[config.mk]
export PLATFORM = ihp-sg13g2
export DESIGN_NAME = mdu_seq
export DESIGN_NICKNAME = d
export VERILOG_FILES = /design/src/rtl/mdu_pkg.sv /design/src/rtl/mdu_seq.sv
export SDC_FILE = /design/constraint.sdc
export NUM_CORES = 1
export LEC_CHECK = 0
export BUFFER_PORTS_ARGS = -buffer_cell sg13g2_buf_4
export CORE_MARGIN = 17
export CORE_UTILIZATION = 60
export CTS_CLUSTER_DIAMETER = 100
export DETAILED_ROUTE_END_ITERATION = 7
export PLACE_DENSITY = 0.88
export SYNTH_ARGS = -nofsm -noshare
export SYNTH_HDL_FRONTEND = slang
export SYNTH_SLANG_ARGS = --single-unit
export TNS_END_PERCENT = 30
[constraint.sdc]
create_clock -name clock -period 2.8 [get_ports clock]
set_clock_uncertainty 0.05 [all_clocks]
set_input_delay 0.28 -clock clock [delete_from_list [all_inputs] [get_ports clock]]
set_output_delay 0.28 -clock clock [all_outputs]
set_load 0.005 [all_outputs]
[src/rtl/mdu_pkg.sv]
// Shared constants and types for the iterative multiply/divide sequencer.
//   ALU function codes used by the loop, op encodings, iteration count,
//   and the sequencer state type.
package mdu_pkg;

    localparam logic [3:0] ALUC_ADD = 4'b0000;
    localparam logic [3:0] ALUC_SUB = 4'b1000;

    localparam logic MDU_MULTU = 1'b0;
    localparam logic MDU_DIVU  = 1'b1;

    localparam int unsigned MDU_ITER  = 32;
    localparam int unsigned CNT_W     = 5;
    localparam logic [CNT_W-1:0] CNT_LAST = CNT_W'(MDU_ITER - 1);

    typedef enum logic {
        IDLE = 1'b0,
        RUN  = 1'b1
    } mdu_state_t;

endpackage

[src/rtl/mdu_seq.sv]
// Iterative unsigned MULTU/DIVU sequencer driving a shared external 32-bit ALU.
// Ports:
//   clock, reset        : rising-edge clock, synchronous active-high reset
//   start, op, rs, rt   : request pulse (IDLE only), 0=MULTU 1=DIVU, operands
//   busy, done          : iteration-in-progress flag, one-cycle completion pulse
//   hi, lo              : product[63:32]/remainder, product[31:0]/quotient
//   alu_a, alu_b, alu_aluc : operands/function code to the shared ALU
//   alu_s               : combinational ALU result for the current drive
module mdu_seq
    import mdu_pkg::*;
(
    input  logic        clock,
    input  logic        reset,
    input  logic        start,
    input  logic        op,
    input  logic [31:0] rs,
    input  logic [31:0] rt,
    output logic        busy,
    output logic        done,
    output logic [31:0] hi,
    output logic [31:0] lo,
    output logic [31:0] alu_a,
    output logic [31:0] alu_b,
    output logic [3:0]  alu_aluc,
    input  logic [31:0] alu_s
);

    mdu_state_t       state_q, state_n;
    logic [CNT_W-1:0] cnt_q, cnt_n;
    logic [31:0]      opnd_q, opnd_n;
    logic             op_q, op_n;
    logic [31:0]      hi_n, lo_n;
    logic             busy_n, done_n;

    logic [31:0]      sh;
    logic             msb;
    logic             ge;
    logic             carry;

    // State and datapath registers.
    always_ff @(posedge clock) begin
        if (reset) begin
            state_q <= IDLE;
            cnt_q   <= '0;
            opnd_q  <= '0;
            op_q    <= MDU_MULTU;
            hi      <= '0;
            lo      <= '0;
            busy    <= 1'b0;
            done    <= 1'b0;
        end else begin
            state_q <= state_n;
            cnt_q   <= cnt_n;
            opnd_q  <= opnd_n;
            op_q    <= op_n;
            hi      <= hi_n;
            lo      <= lo_n;
            busy    <= busy_n;
            done    <= done_n;
        end
    end

    // Next-state, single iteration step and ALU drive.
    always_comb begin
        state_n  = state_q;
        cnt_n    = cnt_q;
        opnd_n   = opnd_q;
        op_n     = op_q;
        hi_n     = hi;
        lo_n     = lo;
        busy_n   = busy;
        done_n   = 1'b0;
        alu_a    = '0;
        alu_b    = '0;
        alu_aluc = ALUC_ADD;
        sh       = {hi[30:0], lo[31]};
        msb      = hi[31];
        ge       = 1'b0;
        carry    = 1'b0;

        case (state_q)
            IDLE: begin
                if (start) begin
                    op_n    = op;
                    opnd_n  = rt;
                    hi_n    = '0;
                    lo_n    = rs;
                    cnt_n   = '0;
                    busy_n  = 1'b1;
                    state_n = RUN;
                end
            end

            RUN: begin
                if (op_q == MDU_MULTU) begin
                    // Shift-add: the add overflowed iff the sum wrapped below hi.
                    alu_aluc = ALUC_ADD;
                    alu_a    = hi;
                    alu_b    = lo[0] ? opnd_q : 32'd0;
                    carry    = (alu_s < hi);
                    hi_n     = {carry, alu_s[31:1]};
                    lo_n     = {alu_s[0], lo[31:1]};
                end else begin
                    // Restoring divide: msb covers a 33-bit partial remainder.
                    alu_aluc = ALUC_SUB;
                    alu_a    = sh;
                    alu_b    = opnd_q;
                    ge       = msb | (sh >= opnd_q);
                    hi_n     = ge ? alu_s : sh;
                    lo_n     = {lo[30:0], ge};
                end

                cnt_n = cnt_q + CNT_W'(1);
                if (cnt_q == CNT_LAST) begin
                    cnt_n   = '0;
                    busy_n  = 1'b0;
                    done_n  = 1'b1;
                    state_n = IDLE;
                end
            end

            default: begin
                state_n = IDLE;
                busy_n  = 1'b0;
            end
        endcase
    end

endmodule

==> flow_metrics.env, run 1 <==
export IMPL_die_area_mm2=0.0377
export IMPL_fmax_mhz=441
export IMPL_cts_sinks=105
export IMPL_grt_pass1_vias=8793
export IMPL_syn_inst=1164
export IMPL_fp_coreArea_mm2=0.0247
export IMPL_final_common_cell="buf_4"
export IMPL_vdd_drop_max_mv=7.62
export IMPL_hp_class="primary input to register"
export IMPL_period_minus_slack_ps=2270
export IMPL_syn2layout_area_growth_pct=29.7
export IMPL_setup_viol=0
export IMPL_cts_tree="built"
export IMPL_slew_headroom=0.827
export IMPL_dr_pass1_iters=5
export IMPL_cts_buffer_depth=2
export IMPL_endpoint_kind="output port"
export IMPL_path_clk_slew_ps=30
export IMPL_place_port_buffers=230
export IMPL_num_vias=9075
export IMPL_synth_ff_type="dfrbpq_1"
export IMPL_nWellTaps=0
export IMPL_drv_fanout=1
export IMPL_grt_usage=0.136
export IMPL_clock_root_buffer="buf_8"
export IMPL_ctsHoldBuffers=0
export IMPL_power_per_cell_area_mw_per_mm2=215
export IMPL_post_cts_setup_buffer_count=0
export IMPL_cts_resized=0
export IMPL_wl_metal2_um=19700
export IMPL_hpwl_um=32000
export IMPL_start_util=0.623
export IMPL_dp_cells=1508
export IMPL_tns_ps=0
export IMPL_wl_per_cell_um=25.4
export IMPL_critPathMaxStageDelay_ps=230
export IMPL_finalHoldViolations=0
export IMPL_cp_arrival_ps=1940
export IMPL_ys_warn_count=1
export IMPL_crit_top_cell="buf_1"
export IMPL_tightestPinTransition_ps=433
export IMPL_final_layout_size_suffix_gt1_frac=0.184
export IMPL_cts_inserted_buffers=17
export IMPL_critPathRequiredTime_ps=2470
export IMPL_wl_metal3_um=17000
export IMPL_min_path_cells=2
export IMPL_grt_ovfl_total=0
export IMPL_maxSlewViolCount=0
export IMPL_routed_wl_um=39000
export IMPL_stdcell_count=1532
export IMPL_synth_cell_area_mm2=0.0154
export IMPL_mostFrequentLayoutCells="230 x buf_4, 180 x nand2_1, 125 x buf_1"
export IMPL_status="complete, but fails checks"
export IMPL_period_share=0.810
export IMPL_p_leak_nw=445
export IMPL_die_height_um=194
export IMPL_ant_nets=0
export IMPL_drc=0
export IMPL_rows=41
export IMPL_ys_ff_latch=105
export IMPL_grt_max_degree=17
export IMPL_dr_wl_metal4_um=2190
export IMPL_violations="max-fanout violations"
export IMPL_drt_iter0_markers=698
export IMPL_num_fill_cells=1050
export IMPL_grt_pass1_wl_um=60000
export IMPL_finalNetCount=1627
export IMPL_max_cap_viol_count=0
export IMPL_syn_area_per_cell_um2=13.2
export IMPL_startpoint_type="register"
export IMPL_grt_antenna_before_repair=0
export IMPL_rsz0062_at_grt="no"
export IMPL_diodes=0
export IMPL_post_dp_cell_area_mm2=0.0192
export IMPL_crit_chain="buf_1 -> inv_1 -> buf_2 -> buf_1 -> buf_1 -> buf_1 -> nand2_1 -> a21oi_1 -> buf_4"
export IMPL_synth_cell_types=34
export IMPL_avgViaCountPerCell=5.92
export IMPL_fin_area_mm2=0.0200
export IMPL_rr_worst_depth=10
export IMPL_critPathKind="register to output port"
export IMPL_crit_fanout=8
export IMPL_cp_slowest_cell="dfrbpq_1"
export IMPL_fp_dieW_um=194
export IMPL_clk_latency_ps=300
export IMPL_yosysSeqAreaShare=0.334
export IMPL_io_pins=234
export IMPL_finalWeightedCongestion=0.602
export IMPL_htreeDepth=4
## synthesized netlist by cell type (all sizes together), types with 13 or more instances
cell type  instances  area [um2]
a21o              35         445
nand3             14         127
nand2            180        1310
nand4             18         196
and2              32         290
xor2              13         189
inv               54         294
nor2b             37         336
nor2             120         871
dfrbpq           105        5140
nor3              76         907
o21ai             94         853
buf              118        1240
a21oi            120        1090
mux2              63        1140
nand2b            44         405
## flip-flops by register name, indices dropped and copies added (netlist names)
signal	flops
busy	1
cnt_q	5
done	1
hi	32
lo	32
op_q	1
opnd_q	32
state_q	1
## critical path: cells and delay by family, from the launching register on
family                 cells  cell delay [ps]
AOI/OAI and AO/OA          1               90
and+or+nand+nor            1               90
DFF                        1              230
buffers and inverters      7             1230
## cell families (layout without fill, tap and decap cells)
group           Yosys count  after routing  share of synthesized area
compound gates          263            263                      0.167
xor+xnor                 20             20                     0.0189
buf+inv                 172            434                     0.0998
flops                   105            105                      0.334
mux                      63             63                     0.0743
other cells               2            108                   0.000944
simple gates            539            539                      0.304
## cell type report
| class | count | area, um2 | share of cell area |
|---|---|---|---|
| clock buffer | 17 | 749 | 0.0376 |
| clock inverter | 7 | 38.1 | 0.00191 |
| inverter | 54 | 294 | 0.0147 |
| multi-input combinational | 885 | 8690 | 0.435 |
| sequential | 105 | 5140 | 0.258 |
| tie | 108 | 784 | 0.0393 |
| timing repair buffer | 356 | 4250 | 0.213 |
## power breakdown
| part | internal (W) | switching [W] |
|---|---|---|
| combinational | 0.000364 | 0.000398 |
| clock | 0.000862 | 0.000442 |
| sequential | 0.00215 | 0.0000689 |
## routing by layer
layer | up-vias | GRT usage | part of all wire
Metal2 | 4110 | 0.345 | 0.51
Metal4 | 7 | 0.00331 | 0.056
Metal5 | - | 0 | 0.0020
Metal3 | 379 | 0.211 | 0.44
Metal1 | 4579 | - | -
## path summary, 6_finish.rpt
path / startpoint / to / slack [ps]
worst max-delay path: op_q / alu_a[0] / 530
worst min-delay path: reset / opnd_q[18] / 70
worst max register to register: opnd_q[18] / hi[27] / 700
worst min register to register: busy / busy / 250
## per-stage QoR
step,hold WS (ps),utilization,total power (W),worst slack [ps]
floorplan,223,-,0.00270,1190
global placement,232,0.776,0.00296,840
detailed placement,240,0.776,0.00298,728
CTS,48.6,0.808,0.00428,509
global route,45.7,0.808,0.00443,352
finish,69.9,0.808,0.00428,532
(Power assumes the default switching activity.)
==> run 2: changes to the inputs <==
--- a/config.mk
+++ b/config.mk
@@ -5,12 +5,13 @@
 export SDC_FILE = /design/constraint.sdc
 export NUM_CORES = 1
 export LEC_CHECK = 0
+export ABC_AREA = 1
 export BUFFER_PORTS_ARGS = -buffer_cell sg13g2_buf_4
 export CORE_MARGIN = 17
-export CORE_UTILIZATION = 60
+export CORE_UTILIZATION = 50
 export CTS_CLUSTER_DIAMETER = 100
 export DETAILED_ROUTE_END_ITERATION = 7
-export PLACE_DENSITY = 0.88
+export PLACE_DENSITY = 0.79
 export SYNTH_ARGS = -nofsm -noshare
 export SYNTH_HDL_FRONTEND = slang
 export SYNTH_SLANG_ARGS = --single-unit
==> constraint.sdc (replaced) <==
create_clock -name clock -period 1.9 [get_ports clock]
set_clock_uncertainty 0.05 [all_clocks]
set_input_delay 0.19 -clock clock [delete_from_list [all_inputs] [get_ports clock]]
set_output_delay 0.19 -clock clock [all_outputs]
set_load 0.005 [all_outputs]
==> flow_metrics.env, run 2 <==
export IMPL_power_per_cell_area_mw_per_mm2=340
export IMPL_status="complete, but fails checks"
export IMPL_cts_inserted_buffers=17
export IMPL_tightestPinTransition_ps=240
export IMPL_cts_sinks=105
export IMPL_grt_usage=0.120
export IMPL_period_minus_slack_ps=1750
export IMPL_synth_ff_type="dfrbpq_1"
export IMPL_clk_latency_ps=300
export IMPL_grt_max_degree=17
export IMPL_grt_pass1_wl_um=56700
export IMPL_dp_cells=1498
export IMPL_place_port_buffers=230
export IMPL_period_share=0.921
export IMPL_synth_top_cell_area_share=0.369
export IMPL_timing_rr_end="hi[0]"
export IMPL_routed_wl_um=36300
export IMPL_post_cts_setup_buffer_count=0
export IMPL_vdd_drop_max_mv=4.61
export IMPL_drc=0
export IMPL_path_clk_slew_ps=30
export IMPL_grt_ovfl_total=0
export IMPL_tns_ps=0
export IMPL_cts_tree="built"
export IMPL_min_path_cells=3
export IMPL_finalHoldViolations=0
export IMPL_hold_path_end="opnd_q[9]"
export IMPL_drt_iter0_markers=452
export IMPL_num_vias=8461
export IMPL_r2r_start="hi[8]"
export IMPL_start_util=0.516
export IMPL_syn_area_per_cell_um2=12.5
export IMPL_final_common_cell="buf_4"
export IMPL_critPathKind="register to register"
export IMPL_synth_cell_types=32
export IMPL_num_fill_cells=1395
export IMPL_diodes=0
export IMPL_grt_pass1_vias=8596
export IMPL_ys_warn_count=1
export IMPL_stdcell_count=1524
export IMPL_ant_nets=0
export IMPL_htreeDepth=4
export IMPL_startpoint_type="register"
export IMPL_clock_root_buffer="buf_8"
export IMPL_finalNetCount=1619
export IMPL_hp_start="rt[9]"
export IMPL_slew_headroom=0.904
export IMPL_wl_per_cell_um=23.8
export IMPL_ys_ff_latch=105
export IMPL_fmax_mhz=571
export IMPL_max_cap_viol_count=0
export IMPL_dr_pass1_iters=4
export IMPL_cp_arrival_ps=1880
export IMPL_rsz0062_at_grt="no"
export IMPL_hp_class="primary input to register"
export IMPL_synth_area_top_cells="dfrbpq_1 37%, a21oi_1 8.9%, o21ai_1 8.9%, nand2_1 8.2%, nand2_2 5.6%"
export IMPL_mostFrequentLayoutCells="233 x buf_4, 158 x nand2_1, 137 x o21ai_1, 137 x a21oi_1, 135 x inv_1"
export IMPL_p_leak_nw=623
export IMPL_fp_dieW_um=201
export IMPL_setup_viol=0
export IMPL_yosysSeqAreaShare=0.369
export IMPL_reg_largest_list="hi x32, lo x32, opnd_q x32"
export IMPL_cts_buffer_depth=2
export IMPL_nWellTaps=0
export IMPL_ff2ff_setup_slack_ps=150
export IMPL_die_height_um=201
export IMPL_rows=43
export IMPL_rr_worst_depth=17
export IMPL_synth_common_cells="158 x nand2_1, 137 x a21oi_1, 137 x o21ai_1"
export IMPL_wl_metal2_um=18900
export IMPL_syn2layout_area_growth_pct=37.5
export IMPL_drv_fanout=1
export IMPL_hpwl_um=29900
export IMPL_dr_wl_metal4_um=1010
export IMPL_violations="max-fanout violations"
export IMPL_finalWeightedCongestion=0.561
export IMPL_synth_cell_area_mm2=0.0140
export IMPL_syn_inst=1117
export IMPL_post_route_util=0.709
export IMPL_fp_coreArea_mm2=0.0271
export IMPL_endpoint_kind="register"
export IMPL_critPathRequiredTime_ps=2030
export IMPL_final_layout_size_suffix_gt1_frac=0.252
export IMPL_avgViaCountPerCell=5.55
export IMPL_synth_most_common_cell="nand2_1"
export IMPL_crit_fanout=8
export IMPL_grt_antenna_before_repair=0
export IMPL_wl_metal3_um=16400
export IMPL_yosysTopAreaCell="dfrbpq_1"
export IMPL_io_pins=234
export IMPL_maxSlewViolCount=0
export IMPL_die_area_mm2=0.0404
[run 2: metal layers]
metal,track usage,vias to the layer above,share of wire
Metal5,0,-,0
Metal4,0,0,0.028
Metal3,0.193,199,0.45
Metal2,0.297,3769,0.52
Metal1,-,4493,-
[run 2: power breakdown]
| part | switching (W) | internal [W] |
|---|---|---|
| Combinational | 0.000738 | 0.000584 |
| Clock | 0.000668 | 0.00127 |
| Sequential | 0.0000876 | 0.00317 |
[run 2: timing repair]
| item | 4_1_cts | 5_1_grt |
|---|---|---|
| endpoints found under the hold margin | 2 | 0 |
| hold buffers | 2 | 0 |
| gates resized for setup | 0 | 9 |
| endpoints found under the setup margin | 0 | 27 |
[run 2: how the worst max path moves through the flow]
| stage | start | end | slack [ps] | cells past startpoint |
|---|---|---|---|---|
| after floorplan | hi[2] | hi[9] | 300 | 24 |
| final | hi[8] | hi[0] | 150 | 17 |
| after global routing | hi[2] | hi[24] | 3 | 23 |
| after global placement | hi[1] | hi[3] | 90 | 22 |
| after detailed placement | hi[1] | hi[4] | 80 | 22 |
| after CTS | hi[1] | hi[0] | 70 | 22 |
[run 2: cell families (layout without fill, tap and decap cells)]
logic type	count (synthesis)	after routing	synth area share
flops	105	105	0.369
xor+xnor	2	2	0.00208
other cells	2	108	0.00104
simple gates	421	421	0.258
buf+inv	229	530	0.114
compound gates	358	358	0.257
[run 2: area by class of cell]
cell class              count  area (um2)  area share
clock inverters             7        38.1     0.00199
clock buffers              17         749      0.0391
multi-input cells         781        7210       0.376
inverters                 137         784      0.0409
flip-flops and latches    105        5150       0.268
tie cells                 108         784      0.0409
repair buffers            369        4470       0.233
[run 2: critical path, cell delays in order, from the launching register on]
cell and delay [ps]:
dfrbpq_1 260, inv_1 150, a221oi_1 140, and3_1 150, nand2_2 60, nand2_2 40
nand2_2 50, nand2_2 50, nand2_2 50, nand2_2 30, nand2_2 50, buf_4 110
buf_2 130, nand3_1 50, nand3_1 90, nand2_1 60, nand2_2 50, a21oi_2 60
[run 2: stage by stage]
step / area [um2] / hold slack (ps) / setup slack [ps] / total power (W)
finish: 19200 / 42.5 / 150 / 0.00652
CTS: 19200 / 16.7 / 66.2 / 0.00655
global placement: 18300 / 231 / 92.6 / 0.00456
detailed placement: 18300 / 235 / 75.8 / 0.00459
global route: 19200 / 20.7 / 3.34 / 0.00679
floorplan: 14700 / 221 / 303 / 0.00403
==> run 3: changes to the inputs <==
--- a/config.mk
+++ b/config.mk
@@ -8,10 +8,10 @@
 export ABC_AREA = 1
 export BUFFER_PORTS_ARGS = -buffer_cell sg13g2_buf_4
 export CORE_MARGIN = 17
-export CORE_UTILIZATION = 50
+export CORE_UTILIZATION = 59
 export CTS_CLUSTER_DIAMETER = 100
 export DETAILED_ROUTE_END_ITERATION = 7
-export PLACE_DENSITY = 0.79
+export PLACE_DENSITY = 0.88
 export SYNTH_ARGS = -nofsm -noshare
 export SYNTH_HDL_FRONTEND = slang
 export SYNTH_SLANG_ARGS = --single-unit
==> constraint.sdc (replaced) <==
create_clock -name clock -period 2.1 [get_ports clock]
set_clock_uncertainty 0.05 [all_clocks]
set_input_delay 0.21 -clock clock [delete_from_list [all_inputs] [get_ports clock]]
set_output_delay 0.21 -clock clock [all_outputs]
set_load 0.005 [all_outputs]
==> flow_metrics.env, run 3 (synthesis gave the netlist of run 2 again) <==
export IMPL_grt_ovfl_total=0
export IMPL_fmax_mhz=515
export IMPL_post_cts_setup_buffer_count=0
export IMPL_hp_class="primary input to register"
export IMPL_cts_tree="built"
export IMPL_critPathRequiredTime_ps=2220
export IMPL_startpoint_type="register"
export IMPL_ant_nets=0
export IMPL_die_area_mm2=0.0353
export IMPL_cp_arrival_ps=2060
export IMPL_start_util=0.603
export IMPL_cp_slowest_cell="dfrbpq_1"
export IMPL_diodes=0
export IMPL_slew_headroom=0.843
export IMPL_path_clk_slew_ps=30
export IMPL_place_port_buffers=230
export IMPL_drv_fanout=1
export IMPL_dp_cells=1480
export IMPL_reg_largest_list="hi x32, lo x32, opnd_q x32"
export IMPL_violations="max-fanout violations"
export IMPL_power_per_cell_area_mw_per_mm2=310
export IMPL_routed_wl_um=36500
export IMPL_nWellTaps=0
export IMPL_status="complete, but fails checks"
export IMPL_endpoint_kind="register"
export IMPL_power_internal_w=0.00451
export IMPL_avgViaCountPerCell=5.78
export IMPL_num_vias=8704
export IMPL_netSwitchingFraction=0.232
export IMPL_stdcell_count=1505
export IMPL_wl_metal3_um=15600
export IMPL_die_height_um=188
export IMPL_final_layout_size_suffix_gt1_frac=0.246
export IMPL_tns_ps=0
export IMPL_grt_pass1_vias=8590
export IMPL_clk_latency_ps=300
export IMPL_period_share=0.925
export IMPL_io_pins=234
export IMPL_fp_coreArea_mm2=0.0232
export IMPL_grt_usage=0.138
export IMPL_crit_top_cell="nand2_2"
export IMPL_hpwl_um=29700
export IMPL_grt_max_degree=17
export IMPL_drc=0
export IMPL_cts_inserted_buffers=17
export IMPL_tightestPinTransition_ps=393
export IMPL_rows=40
export IMPL_finalHoldViolations=0
export IMPL_clkPwrFrac=0.300
export IMPL_seqPwrFrac=0.503
export IMPL_crit_chain="xor2_1 -> nor2b_1 -> nand2_1 -> nand2_2 -> nand2_2 -> nand2_2 -> nand2_2 -> nand2_2 -> nand2_2 -> nand2_2 -> nand2_2 -> nand2_2 -> nand2_2 -> nand2_2 -> nand2_2 -> buf_1 -> buf_2 -> nand3_1 -> nand3_1 -> nand2_1 -> nand2_2 -> a21oi_2"
export IMPL_cts_sinks=105
export IMPL_mostFrequentLayoutCells="230 x buf_4, 158 x nand2_1, 137 x o21ai_1, 137 x a21oi_1, 136 x inv_1"
export IMPL_setup_viol=0
export IMPL_drt_iter0_markers=655
export IMPL_total_power_w=0.00587
export IMPL_syn2layout_area_growth_pct=35.7
export IMPL_highest_layer="Metal4"
export IMPL_crit_family="simple AND/OR/NAND/NOR gates"
export IMPL_grt_antenna_before_repair=0
export IMPL_critPathMaxStageDelay_ps=260
export IMPL_fp_dieW_um=188
export IMPL_clock_root_buffer="buf_8"
export IMPL_vdd_drop_max_mv=12.5
export IMPL_htreeDepth=4
export IMPL_maxSlewViolCount=0
export IMPL_critPathBufInv=2
export IMPL_finalWeightedCongestion=0.561
export IMPL_finalNetCount=1600
export IMPL_crit_fanout=8
export IMPL_dr_wl_metal4_um=2250
export IMPL_netSwitchingPower_w=0.00137
export IMPL_critPathKind="register to register"
export IMPL_rsz0062_at_grt="no"
export IMPL_final_common_cell="buf_4"
export IMPL_grt_pass1_wl_um=57500
export IMPL_wl_per_cell_um=24.2
export IMPL_wl_metal2_um=18700
export IMPL_period_minus_slack_ps=1940
export IMPL_p_leak_nw=408
export IMPL_combinationalPowerShare=0.197
export IMPL_dr_pass1_iters=5
export IMPL_max_cap_viol_count=0
export IMPL_cts_buffer_depth=2
==> run 3: cell count changes in the layout (fill, tap and decap cells not counted) <==
cell	change
buf_1	-7
dfrbpq_1	+2
inv_2	-1
dfrbpq_2	-2
buf_4	-3
dlygate4sd3_1	-1
buf_8	-4
buf_2	-4
inv_1	+1
==> run 3: routing by layer <==
| metal | GRT usage | vias to the layer above |
|---|---|---|
| Metal5 | 0 | - |
| Metal4 | 0.00716 | 0 |
| Metal3 | 0.208 | 373 |
| Metal2 | 0.354 | 3866 |
| Metal1 | - | 4465 |
==> run 3: final timing paths <==
kind / start / to / slack [ps] / cells after the start
max: hi[1] / hi[27] / 160 / 22
min: rt[2] / opnd_q[2] / 50 / 3
max reg2reg: hi[1] / hi[27] / 160 / 22
min reg2reg: cnt_q[4] / done / 250 / 2
==> run 3: worst reg2reg max path, stage delays in order (launching register included) <==
cell	delay, ps
dfrbpq_1	260
xor2_1	170
nor2b_1	50
nand2_1	50
nand2_2	50
nand2_2	30
nand2_2	40
nand2_2	30
nand2_2	50
nand2_2	40
nand2_2	60
nand2_2	40
nand2_2	60
nand2_2	50
nand2_2	50
nand2_2	40
buf_1	170
buf_2	190
nand3_1	110
nand3_1	70
nand2_1	70
nand2_2	40
a21oi_2	50
==> run 3: layout make-up <==
cell class,count,area (um2)
Tie cell,108,784
Clock buffer,17,749
Sequential cell,105,5150
Inverter,137,782
Multi-Input combinational cell,781,7210
Fill cell,1007,4210
Clock inverter,7,38.1
Timing Repair Buffer,350,4230
==> run 3: power by group through the flow <==
stage | logic, W | clock network (W) | registers, W
5_1_grt | 0.00127 | 0.00186 | 0.00297
4_1_cts | 0.00114 | 0.00178 | 0.00296
2_1_floorplan | 0.000700 | 0 | 0.00294
3_5_place_dp | 0.00113 | 0 | 0.00298
3_3_place_gp | 0.00110 | 0 | 0.00298
6_report | 0.00116 | 0.00176 | 0.00296
==> run 3: metrics by stage <==
step	worst slack, ps	area, um2	utilization	hold WS, ps
finish	158	18900	0.818	51.8
global placement	256	18100	0.783	229
detailed placement	165	18100	0.783	236
floorplan	503	14700	-	221
global route	7.02	18900	0.818	32.5
CTS	126	18900	0.818	36.9
==> run 3: timing repair <==
item | in CTS | in global routing
gates resized for setup | 0 | 5
endpoints found under the hold margin | 1 | 0
setup endpoints to repair | 0 | 16
hold buffers | 1 | 0
